[src/rtl/cpu_pkg.sv]
// rtl/cpu_pkg.sv - shared types and IR field positions for the multi-cycle CPU controller
package cpu_pkg;

  typedef enum logic [2:0] {
    OP_ADD  = 3'd0,
    OP_ADDI = 3'd1,
    OP_SUB  = 3'd2,
    OP_NAND = 3'd3,
    OP_BNE  = 3'd4,
    OP_LW   = 3'd5,
    OP_SW   = 3'd6,
    OP_J    = 3'd7
  } opcode_t;

  typedef enum logic [2:0] {
    FETCH_SETUP  = 3'd0,
    FETCH_ACCESS = 3'd1,
    DECODE       = 3'd2,
    EXEC         = 3'd3,
    MEM_SETUP    = 3'd4,
    MEM_ACCESS   = 3'd5,
    WB           = 3'd6,
    FAULT        = 3'd7
  } state_t;

  typedef enum logic [2:0] {
    ALU_ADD  = 3'b000,
    ALU_SUB  = 3'b001,
    ALU_NAND = 3'b010
  } alu_op_t;

  typedef enum logic [1:0] {
    PC_INC = 2'd0,
    PC_IMM = 2'd1,
    PC_ALU = 2'd2
  } pc_sel_t;

  localparam int OP_MSB     = 15;
  localparam int OP_LSB     = 13;
  localparam int RD_MSB     = 12;
  localparam int RD_LSB     = 10;
  localparam int RS1_MSB    = 9;
  localparam int RS1_LSB    = 7;
  localparam int RS2_MSB    = 6;
  localparam int RS2_LSB    = 4;
  localparam int IMM7_MSB   = 6;
  localparam int IMM_LO_MSB = 3;

  // Format 3 splits its immediate around rs1/rs2 and has no rd field
  function automatic logic is_fmt3(input opcode_t op);
    return (op == OP_BNE) || (op == OP_LW) || (op == OP_SW);
  endfunction

endpackage

[src/rtl/cpu_imm_decode.sv]
// rtl/cpu_imm_decode.sv - format-dependent 7-bit immediate extraction and sign extension
module cpu_imm_decode
  import cpu_pkg::*;
#(
  parameter int DATA_W = 16
) (
  input  opcode_t            opcode,
  input  logic [15:0]        ir,
  output logic [DATA_W-1:0]  imm_ext
);

  logic [6:0] imm7;

  always_comb begin
    if (is_fmt3(opcode)) begin
      imm7 = {ir[RD_MSB:RD_LSB], ir[IMM_LO_MSB:0]};
    end else begin
      imm7 = ir[IMM7_MSB:0];
    end
    imm_ext = {{(DATA_W-7){imm7[6]}}, imm7};
  end

endmodule

[src/rtl/cpu_control_mc.sv]
// rtl/cpu_control_mc.sv - multi-cycle control FSM with shared APB master handshake
// Optional ACCESS-phase watchdog: define CPU_CTRL_TIMEOUT_EN.
module cpu_control_mc
  import cpu_pkg::*;
#(
  parameter int DATA_W      = 16,
  parameter int RADDR_W     = 3,
  parameter int TIMEOUT_CYC = 64
) (
  input  logic               clk,
  input  logic               reset,
  input  logic [15:0]        ir,
  input  logic [DATA_W-1:0]  reg_1,
  input  logic [DATA_W-1:0]  reg_2,
  input  logic               pready,
  input  logic               pslverr,
  output logic               psel,
  output logic               penable,
  output logic               pwrite,
  output logic               addr_sel,
  output logic               ir_load,
  output logic               pc_load,
  output logic [1:0]         pc_sel,
  output logic [RADDR_W-1:0] rf_wr_sel,
  output logic [RADDR_W-1:0] reg_1_sel,
  output logic [RADDR_W-1:0] reg_2_sel,
  output logic               r1_sel,
  output logic               r2_sel,
  output logic [2:0]         alu_sel,
  output logic               wb_sel,
  output logic               rf_we,
  output logic [DATA_W-1:0]  imm_ext,
  output logic               fault,
  output logic [2:0]         state
);

  if (RADDR_W != 3) begin : g_bad_raddr
    $error("cpu_control_mc: RADDR_W must be 3 to match the IR register fields");
  end

  state_t              state_q, state_d;
  opcode_t             op_q;
  logic [RADDR_W-1:0]  rd_q, rs1_q, rs2_q;
  logic [DATA_W-1:0]   imm_q, imm_dec;
  opcode_t             ir_op;
  logic [RADDR_W-1:0]  dec_rd;
  logic                timed_out;
  logic                op_uses_imm;
  alu_op_t             op_alu;
  alu_op_t             alu_v;
  pc_sel_t             pc_v;

  assign ir_op  = opcode_t'(ir[OP_MSB:OP_LSB]);
  // Loads write the rs2 slot since format 3 carries no rd
  assign dec_rd = is_fmt3(ir_op) ? ir[RS2_MSB:RS2_LSB] : ir[RD_MSB:RD_LSB];

  cpu_imm_decode #(.DATA_W(DATA_W)) u_imm_decode (
    .opcode  (ir_op),
    .ir      (ir),
    .imm_ext (imm_dec)
  );

  always_ff @(posedge clk or negedge reset) begin
    if (!reset) begin
      state_q <= FETCH_SETUP;
      op_q    <= OP_ADD;
      rd_q    <= '0;
      rs1_q   <= '0;
      rs2_q   <= '0;
      imm_q   <= '0;
    end else begin
      state_q <= state_d;
      if (state_q == DECODE) begin
        op_q  <= ir_op;
        rd_q  <= dec_rd;
        rs1_q <= ir[RS1_MSB:RS1_LSB];
        rs2_q <= ir[RS2_MSB:RS2_LSB];
        imm_q <= imm_dec;
      end
    end
  end

`ifdef CPU_CTRL_TIMEOUT_EN
  localparam int CNT_W = $clog2(TIMEOUT_CYC + 1);
  logic [CNT_W-1:0] wait_cnt;

  always_ff @(posedge clk or negedge reset) begin
    if (!reset) begin
      wait_cnt <= '0;
    end else if ((state_q != FETCH_ACCESS) && (state_q != MEM_ACCESS)) begin
      wait_cnt <= '0;
    end else if (!pready) begin
      wait_cnt <= wait_cnt + 1'b1;
    end
  end

  // The wait that would bring the count to TIMEOUT_CYC aborts; a ready on that cycle completes instead
  assign timed_out = !pready && (wait_cnt == CNT_W'(TIMEOUT_CYC - 1));
`else
  logic unused_timeout;
  assign unused_timeout = (TIMEOUT_CYC > 0);
  assign timed_out      = 1'b0;
`endif

  assign op_uses_imm = (op_q == OP_ADDI) || (op_q == OP_LW) || (op_q == OP_SW) || (op_q == OP_J);
  assign op_alu      = (op_q == OP_SUB) ? ALU_SUB : (op_q == OP_NAND) ? ALU_NAND : ALU_ADD;

  always_comb begin
    state_d  = state_q;
    psel     = 1'b0;
    penable  = 1'b0;
    pwrite   = 1'b0;
    addr_sel = 1'b0;
    ir_load  = 1'b0;
    pc_load  = 1'b0;
    pc_v     = PC_INC;
    r1_sel   = 1'b0;
    r2_sel   = 1'b0;
    alu_v    = ALU_ADD;
    wb_sel   = 1'b0;
    rf_we    = 1'b0;
    // Reset gates the handshake combinationally so a pending access is dropped at once
    if (reset) begin
      case (state_q)
        FETCH_SETUP: begin
          psel    = 1'b1;
          state_d = FETCH_ACCESS;
        end
        FETCH_ACCESS: begin
          psel    = 1'b1;
          penable = 1'b1;
          if (pready) begin
            if (pslverr) begin
              state_d = FAULT;
            end else begin
              ir_load = 1'b1;
              state_d = DECODE;
            end
          end else if (timed_out) begin
            state_d = FAULT;
          end
        end
        DECODE: state_d = EXEC;
        EXEC: begin
          r2_sel = op_uses_imm;
          alu_v  = op_alu;
          case (op_q)
            OP_BNE: begin
              r2_sel  = 1'b0;
              pc_v    = (reg_1 != reg_2) ? PC_IMM : PC_INC;
              pc_load = 1'b1;
              state_d = FETCH_SETUP;
            end
            OP_J: begin
              pc_v    = PC_ALU;
              pc_load = 1'b1;
              state_d = FETCH_SETUP;
            end
            OP_LW, OP_SW: state_d = MEM_SETUP;
            default:      state_d = WB;
          endcase
        end
        MEM_SETUP: begin
          psel     = 1'b1;
          addr_sel = 1'b1;
          pwrite   = (op_q == OP_SW);
          r2_sel   = 1'b1;
          state_d  = MEM_ACCESS;
        end
        MEM_ACCESS: begin
          psel     = 1'b1;
          penable  = 1'b1;
          addr_sel = 1'b1;
          pwrite   = (op_q == OP_SW);
          r2_sel   = 1'b1;
          if (pready) begin
            if (pslverr) begin
              state_d = FAULT;
            end else if (op_q == OP_SW) begin
              pc_load = 1'b1;
              state_d = FETCH_SETUP;
            end else begin
              state_d = WB;
            end
          end else if (timed_out) begin
            state_d = FAULT;
          end
        end
        WB: begin
          rf_we   = 1'b1;
          wb_sel  = (op_q == OP_LW);
          r2_sel  = op_uses_imm;
          alu_v   = op_alu;
          pc_load = 1'b1;
          state_d = FETCH_SETUP;
        end
        FAULT:   state_d = FAULT;
        default: state_d = FAULT;
      endcase
    end
  end

  assign pc_sel    = pc_v;
  assign alu_sel   = alu_v;
  assign reg_1_sel = (state_q == DECODE) ? ir[RS1_MSB:RS1_LSB] : rs1_q;
  assign reg_2_sel = (state_q == DECODE) ? ir[RS2_MSB:RS2_LSB] : rs2_q;
  assign rf_wr_sel = (state_q == DECODE) ? dec_rd : rd_q;
  assign imm_ext   = imm_q;
  assign fault     = (state_q == FAULT);
  assign state     = state_q;

endmodule

[config.mk]
export PLATFORM = ihp-sg13g2
export DESIGN_NAME = cpu_control_mc
export DESIGN_NICKNAME = d
export VERILOG_FILES = /design/src/rtl/cpu_pkg.sv /design/src/rtl/cpu_imm_decode.sv /design/src/rtl/cpu_control_mc.sv
export SDC_FILE = /design/constraint.sdc
export NUM_CORES = 1
export LEC_CHECK = 0
export BUFFER_PORTS_ARGS = -buffer_cell sg13g2_buf_2
export CAP_MARGIN = 0
export CORE_MARGIN = 20
export CORE_UTILIZATION = 45
export DETAILED_ROUTE_END_ITERATION = 8
export GPL_ROUTABILITY_DRIVEN = 0
export PLACE_DENSITY = 0.76
export SLEW_MARGIN = 20
export SYNTH_ARGS = -nofsm -noshare
export SYNTH_HDL_FRONTEND = slang
export SYNTH_HIERARCHICAL = 1
export SYNTH_SLANG_ARGS = --single-unit
[constraint.sdc]
create_clock -name clk -period 1.6 [get_ports clk]
set_input_delay 0.16 -clock clk [delete_from_list [all_inputs] [get_ports clk]]
set_output_delay 0.16 -clock clk [all_outputs]
set_load 0.03 [all_outputs]
==> run summary, run 1 <==
Main synth FF type: dfrbpq_1
clk root buf: buf_4
I/O pin cnt: 96
Slowest-stage cell, CP: mux2_1
sequential cell area: 0.00152 mm²
die area: 0.0158 mm²
initial DRC count: 63
post-CTS setup buffer count: 0
cts bufs inserted: 9
multi-input logic area: 0.00137 mm²
run status: completed
Metal4 wire length: 31 µm
top sig layer: Metal4
startpoint types: register
FMAX: 676 MHz
DR WL Metal3: 3080 µm
num rows: 21
total power: 3.61 mW
Cells after Synth: 168
TAP cells: 0
Initial Utilization: 48.8%
max-slew violations: 0
nets@finish: 316
Clk pwr share: 10.5%
Hold-fix buffers, CTS: 0
Antenna diodes: 0
Mapped Area: 0.00331 mm²
hold slack final: 0.129 ns
CP required: 1.44 ns
Seq cells post-synth: 31
Pre-Repair DR Iteration Count: 4
endpoint class of the critical path: output pin
global-route wire length before repair: 10500 µm
Int Power: 2.43 mW
WL Metal2: 4010 µm
CP cell instances: nor2b_2 -> and2_2 -> buf_1 -> mux2_1 -> buf_2
Peak VDD IR: 7.60 mV
Avg Inst Size Synth: 19.7 µm²
pwr dens: 895 mW/mm²
Tcrit/Tclk final: 92.4%
Cell variety after synth: 28
layout cell share with drive strength beyond 1: 41.1%
Max Cap Viol: 0
initial antenna violation count: 0
Vias: 1383
worst skew pair latency: 0.22 ns
port bufs: 93
class of the worst hold path: in2reg
worst setup path class: reg2out
DIE HEIGHT: 126 µm
Chip Width: 126 µm
final hold violations: 0
data arrival time of the worst path: 1.32 ns
TNS Setup: 0 ns
Clock transition at path regs: 0.04 ns
Final Skew: 0.00372 ns
FILL cells: 382
Core Area: 0.00678 mm²
CP Max Fanout: 8
post-synthesis sequential area ratio: 45.9%
CTS tree: done
Logic pwr share: 41.4%
crit path time final: 1.48 ns
part of the power in registers: 48.0%
antenna viol nets, final: 0
Overflow after GRT: 0
P_sw: 1.18 mW
worst slew pin tran: 0.212 ns
post-route DRC violation count: 0
Layout area overhead: 21.8%
Ys Warns: 4
number of global-route vias before repair: 1570
GRT Resource Usage Total: 6.18%
RSZ-0062 raised after global routing: no
wire per inst: 27.1 µm
Pleak: 194 nW
via/cell ratio: 5.26
largest net degree at the start of global routing: 9
max-fanout violation count: 0
relative slew slack: 91.6%
routed wire length: 7130 µm
PostCTS Resize Cnt: 0
Clock Sink Count: 31
H-tree Lvls: 3
sw frac: 32.6%
deepest clock path buffer count: 2
Setup violations, final: 0
Final HPWL DP: 6070 µm
CP peak stage delay: 0.23 ns
[final cells by class]
cell class / instances / share of cell area (%)
inverters: 9 / 1.31
multi-input cells: 105 / 34.0
clock buffers: 9 / 3.24
tie cells: 2 / 0.360
clock inverters: 1 / 0.135
flip-flops and latches: 31 / 37.7
repair buffers: 106 / 23.3
[power groups by stage]
stage                     combinational [mW]  sequential (mW)  clock, mW
final                                   1.50             1.73      0.380
after global routing                    1.60             1.76      0.415
after CTS                               1.52             1.74      0.391
after detailed placement                1.52             1.75          0
after global placement                  1.50             1.75          0
after floorplan                        0.984             1.93          0
[synthesized netlist by cell type, types with 2 or more instances]
cell	instances	share of area (%)
nor4_1	4	1.3
nor2b_1	4	1.1
o21ai_1	8	2.2
buf_8	3	2.1
a21o_1	2	0.77
inv_1	7	1.2
dfrbpq_1	31	46
nand4_1	4	1.3
xnor2_1	17	7.5
nor3_1	7	1.9
nor2_1	2	0.44
a21oi_1	6	1.6
inv_2	2	0.44
mux2_1	32	18
buf_1	15	3.3
and4_1	2	0.88
nand3_1	2	0.55
buf_16	4	5.5
nand2_1	7	1.5
[critical path: cells and delay by family, from the launching register on]
kind	cells	cell delay, ns
AND/OR/NAND/NOR	2	0.33
flip-flops	1	0.21
buffers and inverters	2	0.34
multiplexers	1	0.23
[layer usage]
layer	track usage (%)	up-vias
Metal3	9.89	6
Metal5	0	-
Metal2	15.5	603
Metal4	0	0
Metal1	-	774
[cells by family after synthesis]
logic type      synth area share [%]
compound gates                  5.37
xor+xnor                        7.89
buf+inv                         12.5
flops                           45.9
mux                             17.5
other cells                    0.219
simple gates                    10.6
[per-stage QoR]
stage | instances | util [%] | area [µm²] | setup slack [ns]
after detailed placement | 253 | 57.4 | 3900 | 0.355
after global routing | 263 | 59.4 | 4030 | 0.0237
after CTS | 263 | 59.4 | 4030 | 0.110
after floorplan | 169 | - | 3320 | 0.266
final | 263 | 59.4 | 4030 | 0.121
after global placement | 253 | 57.4 | 3900 | 0.393
[worst paths after layout]
| check | slack [ns] | end | cells after the start | startpoint |
|---|---|---|---|---|
| setup / recovery | 0.12 | rf_wr_sel[0] | 5 | state[1]$_DFFE_PN0P_ |
| hold / removal | 0.13 | op_q[0]$_DFFE_PN0P_ | 3 | ir[13] |
| setup reg to reg | 0.42 | imm_ext[5]$_DFFE_PN0P_ | 5 | state[1]$_DFFE_PN0P_ |
| hold reg to reg | 0.32 | imm_ext[13]$_DFFE_PN0P_ | 1 | imm_ext[13]$_DFFE_PN0P_ |
| max in group asynchronous | 0.88 | imm_ext[13]$_DFFE_PN0P_ | 3 | reset |
| min in group asynchronous | 0.19 | imm_ext[4]$_DFFE_PN0P_ | 1 | reset |
[placed cells by master, fill, tap and decap left out, drive strengths merged]
cell and instances:
a21o 2, o21ai 8, inv 10, dfrbpq 31, nand3 2, buf 115, a21oi 7, mux2 32
xnor2 17, tielo 2, nand2b 1, or2 1, nor4 4, nand2 7, nor2b 5, and4 2
a22oi 1, nor3 7, nor2 2, and2 2, nand4 4, xor2 1
[flip-flops by register name, summed over array words and instances, names as in the netlist]
name / cells
imm_ext: 16
rd_q: 3
op_q: 3
state: 3
rs1_q: 3
rs2_q: 3
No activity file was read; power rests on OpenSTA's default activity.
==> run 2: changes to the inputs <==
--- a/config.mk
+++ b/config.mk
@@ -12,6 +12,7 @@
 export DETAILED_ROUTE_END_ITERATION = 8
 export GPL_ROUTABILITY_DRIVEN = 0
 export PLACE_DENSITY = 0.76
+export SKIP_LAST_GASP = 1
 export SLEW_MARGIN = 20
 export SYNTH_ARGS = -nofsm -noshare
 export SYNTH_HDL_FRONTEND = slang
==> constraint.sdc (replaced) <==
create_clock -name clk -period 1.7 [get_ports clk]
set_input_delay 0.17 -clock clk [delete_from_list [all_inputs] [get_ports clk]]
set_output_delay 0.17 -clock clk [all_outputs]
set_load 0.03 [all_outputs]
==> run 2 against run 1 <==
Total power fell by 5.4%. Sequential share of layout area is 0.12 points lower. Non-clock buffer count increased by 2. Final cell count increased by 0.76%. First-iteration DRC count increased by 63%. Utilization rose by 0.19 points. Clock skew rose by 0.00055 ns. Sequential power fell by 6%. Routed wire length is 4.2% higher. Die area did not move. Register-to-register slack better by 0.08 ns. Critical path type unchanged. Critical endpoint is now reg_2_sel[2].
==> run summary, run 2 (synthesis results as in run 1) <==
Hold-fix buffers, CTS: 0 (unchanged)
crit path buf inv count: 2 (unchanged)
Pre-Repair DR Iteration Count: 4 (unchanged)
worst setup path class: reg2out
die area: 0.0158 mm² (unchanged)
I/O pin cnt: 96 (unchanged)
Setup crit start: state[1]$_DFFE_PN0P_
data arrival time of the worst path: 1.32 ns (about the same)
Clock transition at path regs: 0.04 ns (about the same)
routed wire length: 7430 µm (+4.2%)
commonest non-fill, non-tap cell in the layout: buf_2
Final Skew: 0.00426 ns (+0.000549 ns)
Initial Utilization: 48.8% (unchanged)
DIE HEIGHT: 126 µm (unchanged)
nets@finish: 318 (+0.63%)
antenna viol nets, final: 0 (unchanged)
CP Max Fanout: 8 (unchanged)
FILL cells: 356 (-6.8%)
wire per inst: 28.0 µm (+3.4%)
H-tree Lvls: 3 (unchanged)
Layout area overhead: 22.2%
Non-Filler Instances: 265 (+0.76%)
Peak VDD IR: 9.43 mV (+24%)
TNS Setup: 0 ns (unchanged)
CTS tree: done
Pleak: 199 nW (+2.9%)
run status: completed
Hold Crit Start: ir[14]
R2R Path Start: state[1]$_DFFE_PN0P_
GRT Resource Usage Total: 6.46% (+0.28 points)
layout cell share with drive strength beyond 1: 40.4% (-0.69 points)
startpoint types: register
worst slew pin tran: 0.223 ns (+0.0111 ns)
placed insts: 255 (+0.79%)
initial antenna violation count: 0 (unchanged)
sequential cell area: 0.00152 mm² (unchanged)
multi-input logic area: 0.00137 mm² (unchanged)
PostCTS Resize Cnt: 0 (unchanged)
max-fanout violation count: 0 (unchanged)
relative slew slack: 91.1% (-0.44 points)
max reg flops: 16 (unchanged)
Max Cap Viol: 0 (unchanged)
most frequent cells in the layout: buf_2 (93), mux2_1 (32), dfrbpq_1 (31)
via/cell ratio: 5.41 (+2.9%)
Clock Sink Count: 31 (unchanged)
RSZ-0062 raised after global routing: no
cts bufs inserted: 9 (unchanged)
Antenna diodes: 0 (unchanged)
TAP cells: 0 (unchanged)
CP peak stage delay: 0.23 ns (about the same)
crit path time final: 1.49 ns
Setup violations, final: 0 (unchanged)
num rows: 21 (unchanged)
Chip Width: 126 µm (unchanged)
max-slew violations: 0 (unchanged)
Tcrit/Tclk final: 87.7%
FMAX: 670 MHz
CP cell instances: nor2b_2 -> and2_2 -> buf_1 -> mux2_1 -> buf_2
largest net degree at the start of global routing: 9 (unchanged)
post-route DRC violation count: 0 (unchanged)
port bufs: 93 (unchanged)
clk root buf: buf_4
deepest clock path buffer count: 2 (unchanged)
Overflow after GRT: 0 (unchanged)
Vias: 1434 (+3.7%)
post-CTS setup buffer count: 0 (unchanged)
class of the worst hold path: in2reg
Core Area: 0.00678 mm² (unchanged)
endpoint class of the critical path: output pin
initial DRC count: 103 (+63%)
number of global-route vias before repair: 1544 (-1.7%)
pwr dens: 845 mW/mm² (-5.7%)
Crit path max-delay family: buffers and inverters
Slowest-stage cell, CP: mux2_1
worst skew pair latency: 0.22 ns (about the same)
CP required: 1.53 ns (+0.09 ns)
Final HPWL DP: 6260 µm (+3.3%)
global-route wire length before repair: 11000 µm (+4.8%)
final hold violations: 0 (unchanged)
## run 2: path summary, 6_finish.rpt
kind | to | slack, ns | cells past startpoint
max reg2reg | imm_ext[5]$_DFFE_PN0P_ | 0.50 | 5
max in group asynchronous | imm_ext[12]$_DFFE_PN0P_ | 0.92 | 4
min | op_q[1]$_DFFE_PN0P_ | 0.14 | 3
min reg2reg | imm_ext[10]$_DFFE_PN0P_ | 0.32 | 1
max | reg_2_sel[2] | 0.21 | 5
min in group asynchronous | imm_ext[1]$_DFFE_PN0P_ | 0.33 | 2
## run 2: layout make-up
class / count / share of cell area, %
clock inverter: 1 / 0.135
sequential: 31 / 37.6
timing repair buffer: 108 / 23.6
inverter: 9 / 1.30
tie: 2 / 0.359
clock buffer: 9 / 3.23
multi-input combinational: 105 / 33.9
## run 2: worst register-to-register path: stages, from the launching register on
cell	delay, ns
dfrbpq_1	0.22
nor2b_2	0.15
and2_2	0.16
buf_1	0.23
buf_1	0.16
mux2_1	0.17
## run 2: layer usage
layer	wire length (µm)	track usage, %	vias up
Metal4	44	0	0
Metal2	4290	17.0	647
Metal1	-	-	777
Metal3	3100	9.77	10
Metal5	0	0	-
## run 2: stage by stage
stage / utilization [%] / instance area, µm² / setup slack (ns) / total power [mW] / hold WS, ns
2_1_floorplan: - / 3320 / 0.356 / 2.74 / 0.239
3_3_place_gp: 57.6 / 3910 / 0.483 / 3.06 / 0.307
3_5_place_dp: 57.6 / 3910 / 0.425 / 3.08 / 0.311
4_1_cts: 59.6 / 4040 / 0.187 / 3.45 / 0.130
5_1_grt: 59.6 / 4040 / 0.120 / 3.58 / 0.134
6_report: 59.6 / 4040 / 0.208 / 3.42 / 0.136
## run 2: report_power, final
group	switching, mW	internal (mW)
Clock	0.168	0.195
Sequential	0.139	1.50
Combinational	0.817	0.602
==> run 3: changes to the inputs <==
--- a/config.mk
+++ b/config.mk
@@ -12,6 +12,7 @@
 export DETAILED_ROUTE_END_ITERATION = 8
 export GPL_ROUTABILITY_DRIVEN = 0
 export PLACE_DENSITY = 0.76
+export RECOVER_POWER = 50
 export SKIP_LAST_GASP = 1
 export SLEW_MARGIN = 20
 export SYNTH_ARGS = -nofsm -noshare
==> run 3 against run 2 <==
Critical path depth is the same. Non-clock buffer count did not move. Total power decreased by 1.5%. Combinational power down 4%. Sequential share of layout area up 0.34 points. Largest power group unchanged. Hold slack improved by 0.0044 ns. Register-to-register slack worse by 0.04 ns. Clock power about the same. Flip-flop and latch count is the same. Final cell count unchanged.
==> run summary, run 3 (synthesis results as in run 1) <==
max reg flops: 16 (unchanged)
top sig layer: Metal4
Max Cap Viol: 0 (unchanged)
max-slew violations: 0 (unchanged)
die area: 0.0158 mm² (unchanged)
Final Skew: 0.00509 ns (+0.000829 ns)
run status: completed
FMAX: 654 MHz (-2.5%)
CTS tree: done
Tcrit/Tclk final: 90.0% (+2.3 points)
TNS Setup: 0 ns (unchanged)
post-route DRC violation count: 0 (unchanged)
H-tree Lvls: 3 (unchanged)
via/cell ratio: 5.43 (+0.28%)
P_sw: 1.12 mW (-0.49%)
num rows: 21 (unchanged)
worst slew pin tran: 0.222 ns (-0.000646 ns)
deepest clock path buffer count: 2 (unchanged)
part of the power in registers: 48.5% (+0.7 points)
class of the worst hold path: in2reg
PostCTS Resize Cnt: 0 (unchanged)
WL Metal2: 4230 µm (-1.3%)
routed wire length: 7390 µm (-0.48%)
wire per inst: 27.9 µm (-0.48%)
Int Power: 2.25 mW (-2.0%)
RSZ-0062 raised after global routing: no
Hold Path Sink: op_q[1]$_DFFE_PN0P_
Worst R2R Path Depth: 5 (unchanged)
layout cell share with drive strength beyond 1: 32.8% (-7.5 points)
Clk pwr share: 10.7% (about the same)
worst skew pair latency: 0.22 ns (about the same)
initial antenna violation count: 0 (unchanged)
area of placed instances: 0.00391 mm² (unchanged)
R2R Path Start: state[1]$_DFFE_PN0P_
global-route wire length before repair: 11000 µm (unchanged)
Hold-fix buffers, CTS: 0 (unchanged)
Core Area: 0.00678 mm² (unchanged)
port bufs: 93 (unchanged)
Overflow after GRT: 0 (unchanged)
CP cell instances: nor2b_2 -> and2_1 -> buf_1 -> mux2_1 -> buf_2
Vias: 1438 (+0.28%)
number of global-route vias before repair: 1544 (unchanged)
R2R Setup Slk: 0.46 ns (-0.04 ns)
initial DRC count: 96 (-6.8%)
Clock Sink Count: 31 (unchanged)
endpoint class of the critical path: output pin
final instance area: 0.00401 mm² (-0.90%)
Logic pwr share: 40.8% (-0.7 points)
Slowest-stage cell, CP: buf_1
antenna viol nets, final: 0 (unchanged)
DIE HEIGHT: 126 µm (unchanged)
clk root buf: buf_4
sw frac: 33.2% (+0.33 points)
final hold violations: 0 (unchanged)
nets@finish: 318 (unchanged)
relative slew slack: 91.1% (about the same)
Antenna diodes: 0 (unchanged)
crit path time final: 1.53 ns (+0.0385 ns)
max-fanout violation count: 0 (unchanged)
Initial Utilization: 48.8% (unchanged)
Metal4 wire length: 67 µm (+52%)
Pre-Repair DR Iteration Count: 4 (unchanged)
Hold Crit Start: ir[14]
most frequent cells in the layout: buf_2 (74), buf_1 (34), mux2_1 (32)
Chip Width: 126 µm (unchanged)
worst setup path class: reg2out
CP Max Fanout: 8 (unchanged)
data arrival time of the worst path: 1.36 ns (+0.04 ns)
TAP cells: 0 (unchanged)
Pleak: 199 nW (about the same)
GRT Resource Usage Total: 6.46% (unchanged)
Final HPWL DP: 6260 µm (unchanged)
cts bufs inserted: 9 (unchanged)
startpoint types: register
Layout area overhead: 21.1%
CP required: 1.53 ns (about the same)
Reg-to-Reg End: imm_ext[5]$_DFFE_PN0P_
I/O pin cnt: 96 (unchanged)
DR WL Metal3: 3090 µm (-0.13%)
Setup violations, final: 0 (unchanged)
post-CTS setup buffer count: 0 (unchanged)
hold depth: 3 (unchanged)
pwr dens: 840 mW/mm² (-0.60%)
largest net degree at the start of global routing: 9 (unchanged)
Clock transition at path regs: 0.04 ns (about the same)
FILL cells: 365 (+2.5%)
Peak VDD IR: 9.30 mV (-1.4%)
commonest non-fill, non-tap cell in the layout: buf_2
CP peak stage delay: 0.24 ns (about the same)
-- run 3: cell types whose count changed in the layout (fill, tap and decap cells not counted) --
cell | previous run | this run
and2_1 | 1 | 2
buf_2 | 93 | 74
buf_1 | 15 | 34
and2_2 | 1 | 0
-- run 3: worst max-delay path by stage --
stage                     cells after the start            startpoint      endpoint
after global routing                          5  state[1]$_DFFE_PN0P_  reg_2_sel[2]
final                                         5  state[1]$_DFFE_PN0P_  reg_2_sel[2]
after floorplan                               5  state[1]$_DFFE_PN0P_     pc_sel[0]
after global placement                        5  state[1]$_DFFE_PN0P_  reg_2_sel[2]
after detailed placement                      5  state[1]$_DFFE_PN0P_  reg_2_sel[2]
after CTS                                     5  state[1]$_DFFE_PN0P_  reg_2_sel[2]
-- run 3: cell type report --
| cell class | instances | area, µm² | share of cell area [%] |
|---|---|---|---|
| Inverter | 9 | 52.6 | 1.31 |
| Clock inverter | 1 | 5.44 | 0.136 |
| Tie cell | 2 | 14.5 | 0.362 |
| Timing Repair Buffer | 108 | 918 | 22.9 |
| Sequential cell | 31 | 1520 | 37.9 |
| Multi-Input combinational cell | 105 | 1370 | 34.1 |
| Clock buffer | 9 | 131 | 3.26 |
-- run 3: power groups by stage --
stage / registers [mW] / clock network [mW] / logic [mW]
6_report: 1.63 / 0.360 / 1.37
2_1_floorplan: 1.82 / 0 / 0.926
3_3_place_gp: 1.64 / 0 / 1.41
5_1_grt: 1.66 / 0.398 / 1.47
4_1_cts: 1.64 / 0.371 / 1.44
3_5_place_dp: 1.65 / 0 / 1.43
-- run 3: per-stage QoR --
stage | total power, mW | std cells | utilization (%) | hold WS (ns) | setup slack [ns]
after global placement | 3.06 | 255 | 57.6 | 0.307 | 0.483
after detailed placement | 3.08 | 255 | 57.6 | 0.311 | 0.425
after global routing | 3.53 | 265 | 59.1 | 0.134 | 0.0760
after CTS | 3.45 | 265 | 59.6 | 0.130 | 0.187
after floorplan | 2.74 | 169 | - | 0.239 | 0.356
final | 3.37 | 265 | 59.1 | 0.141 | 0.170
-- run 3: metal layers --
| layer | GRT usage [%] | up-vias |
|---|---|---|
| Metal3 | 9.77 | 10 |
| Metal2 | 17.0 | 650 |
| Metal5 | 0 | - |
| Metal1 | - | 778 |
| Metal4 | 0 | 0 |
-- run 3: critical path: cells and delay by family (launching register included) --
| family | cells | cell delay (ns) |
|---|---|---|
| mux | 1 | 0.23 |
| flops | 1 | 0.22 |
| simple gates | 2 | 0.34 |
| buf+inv | 2 | 0.36 |
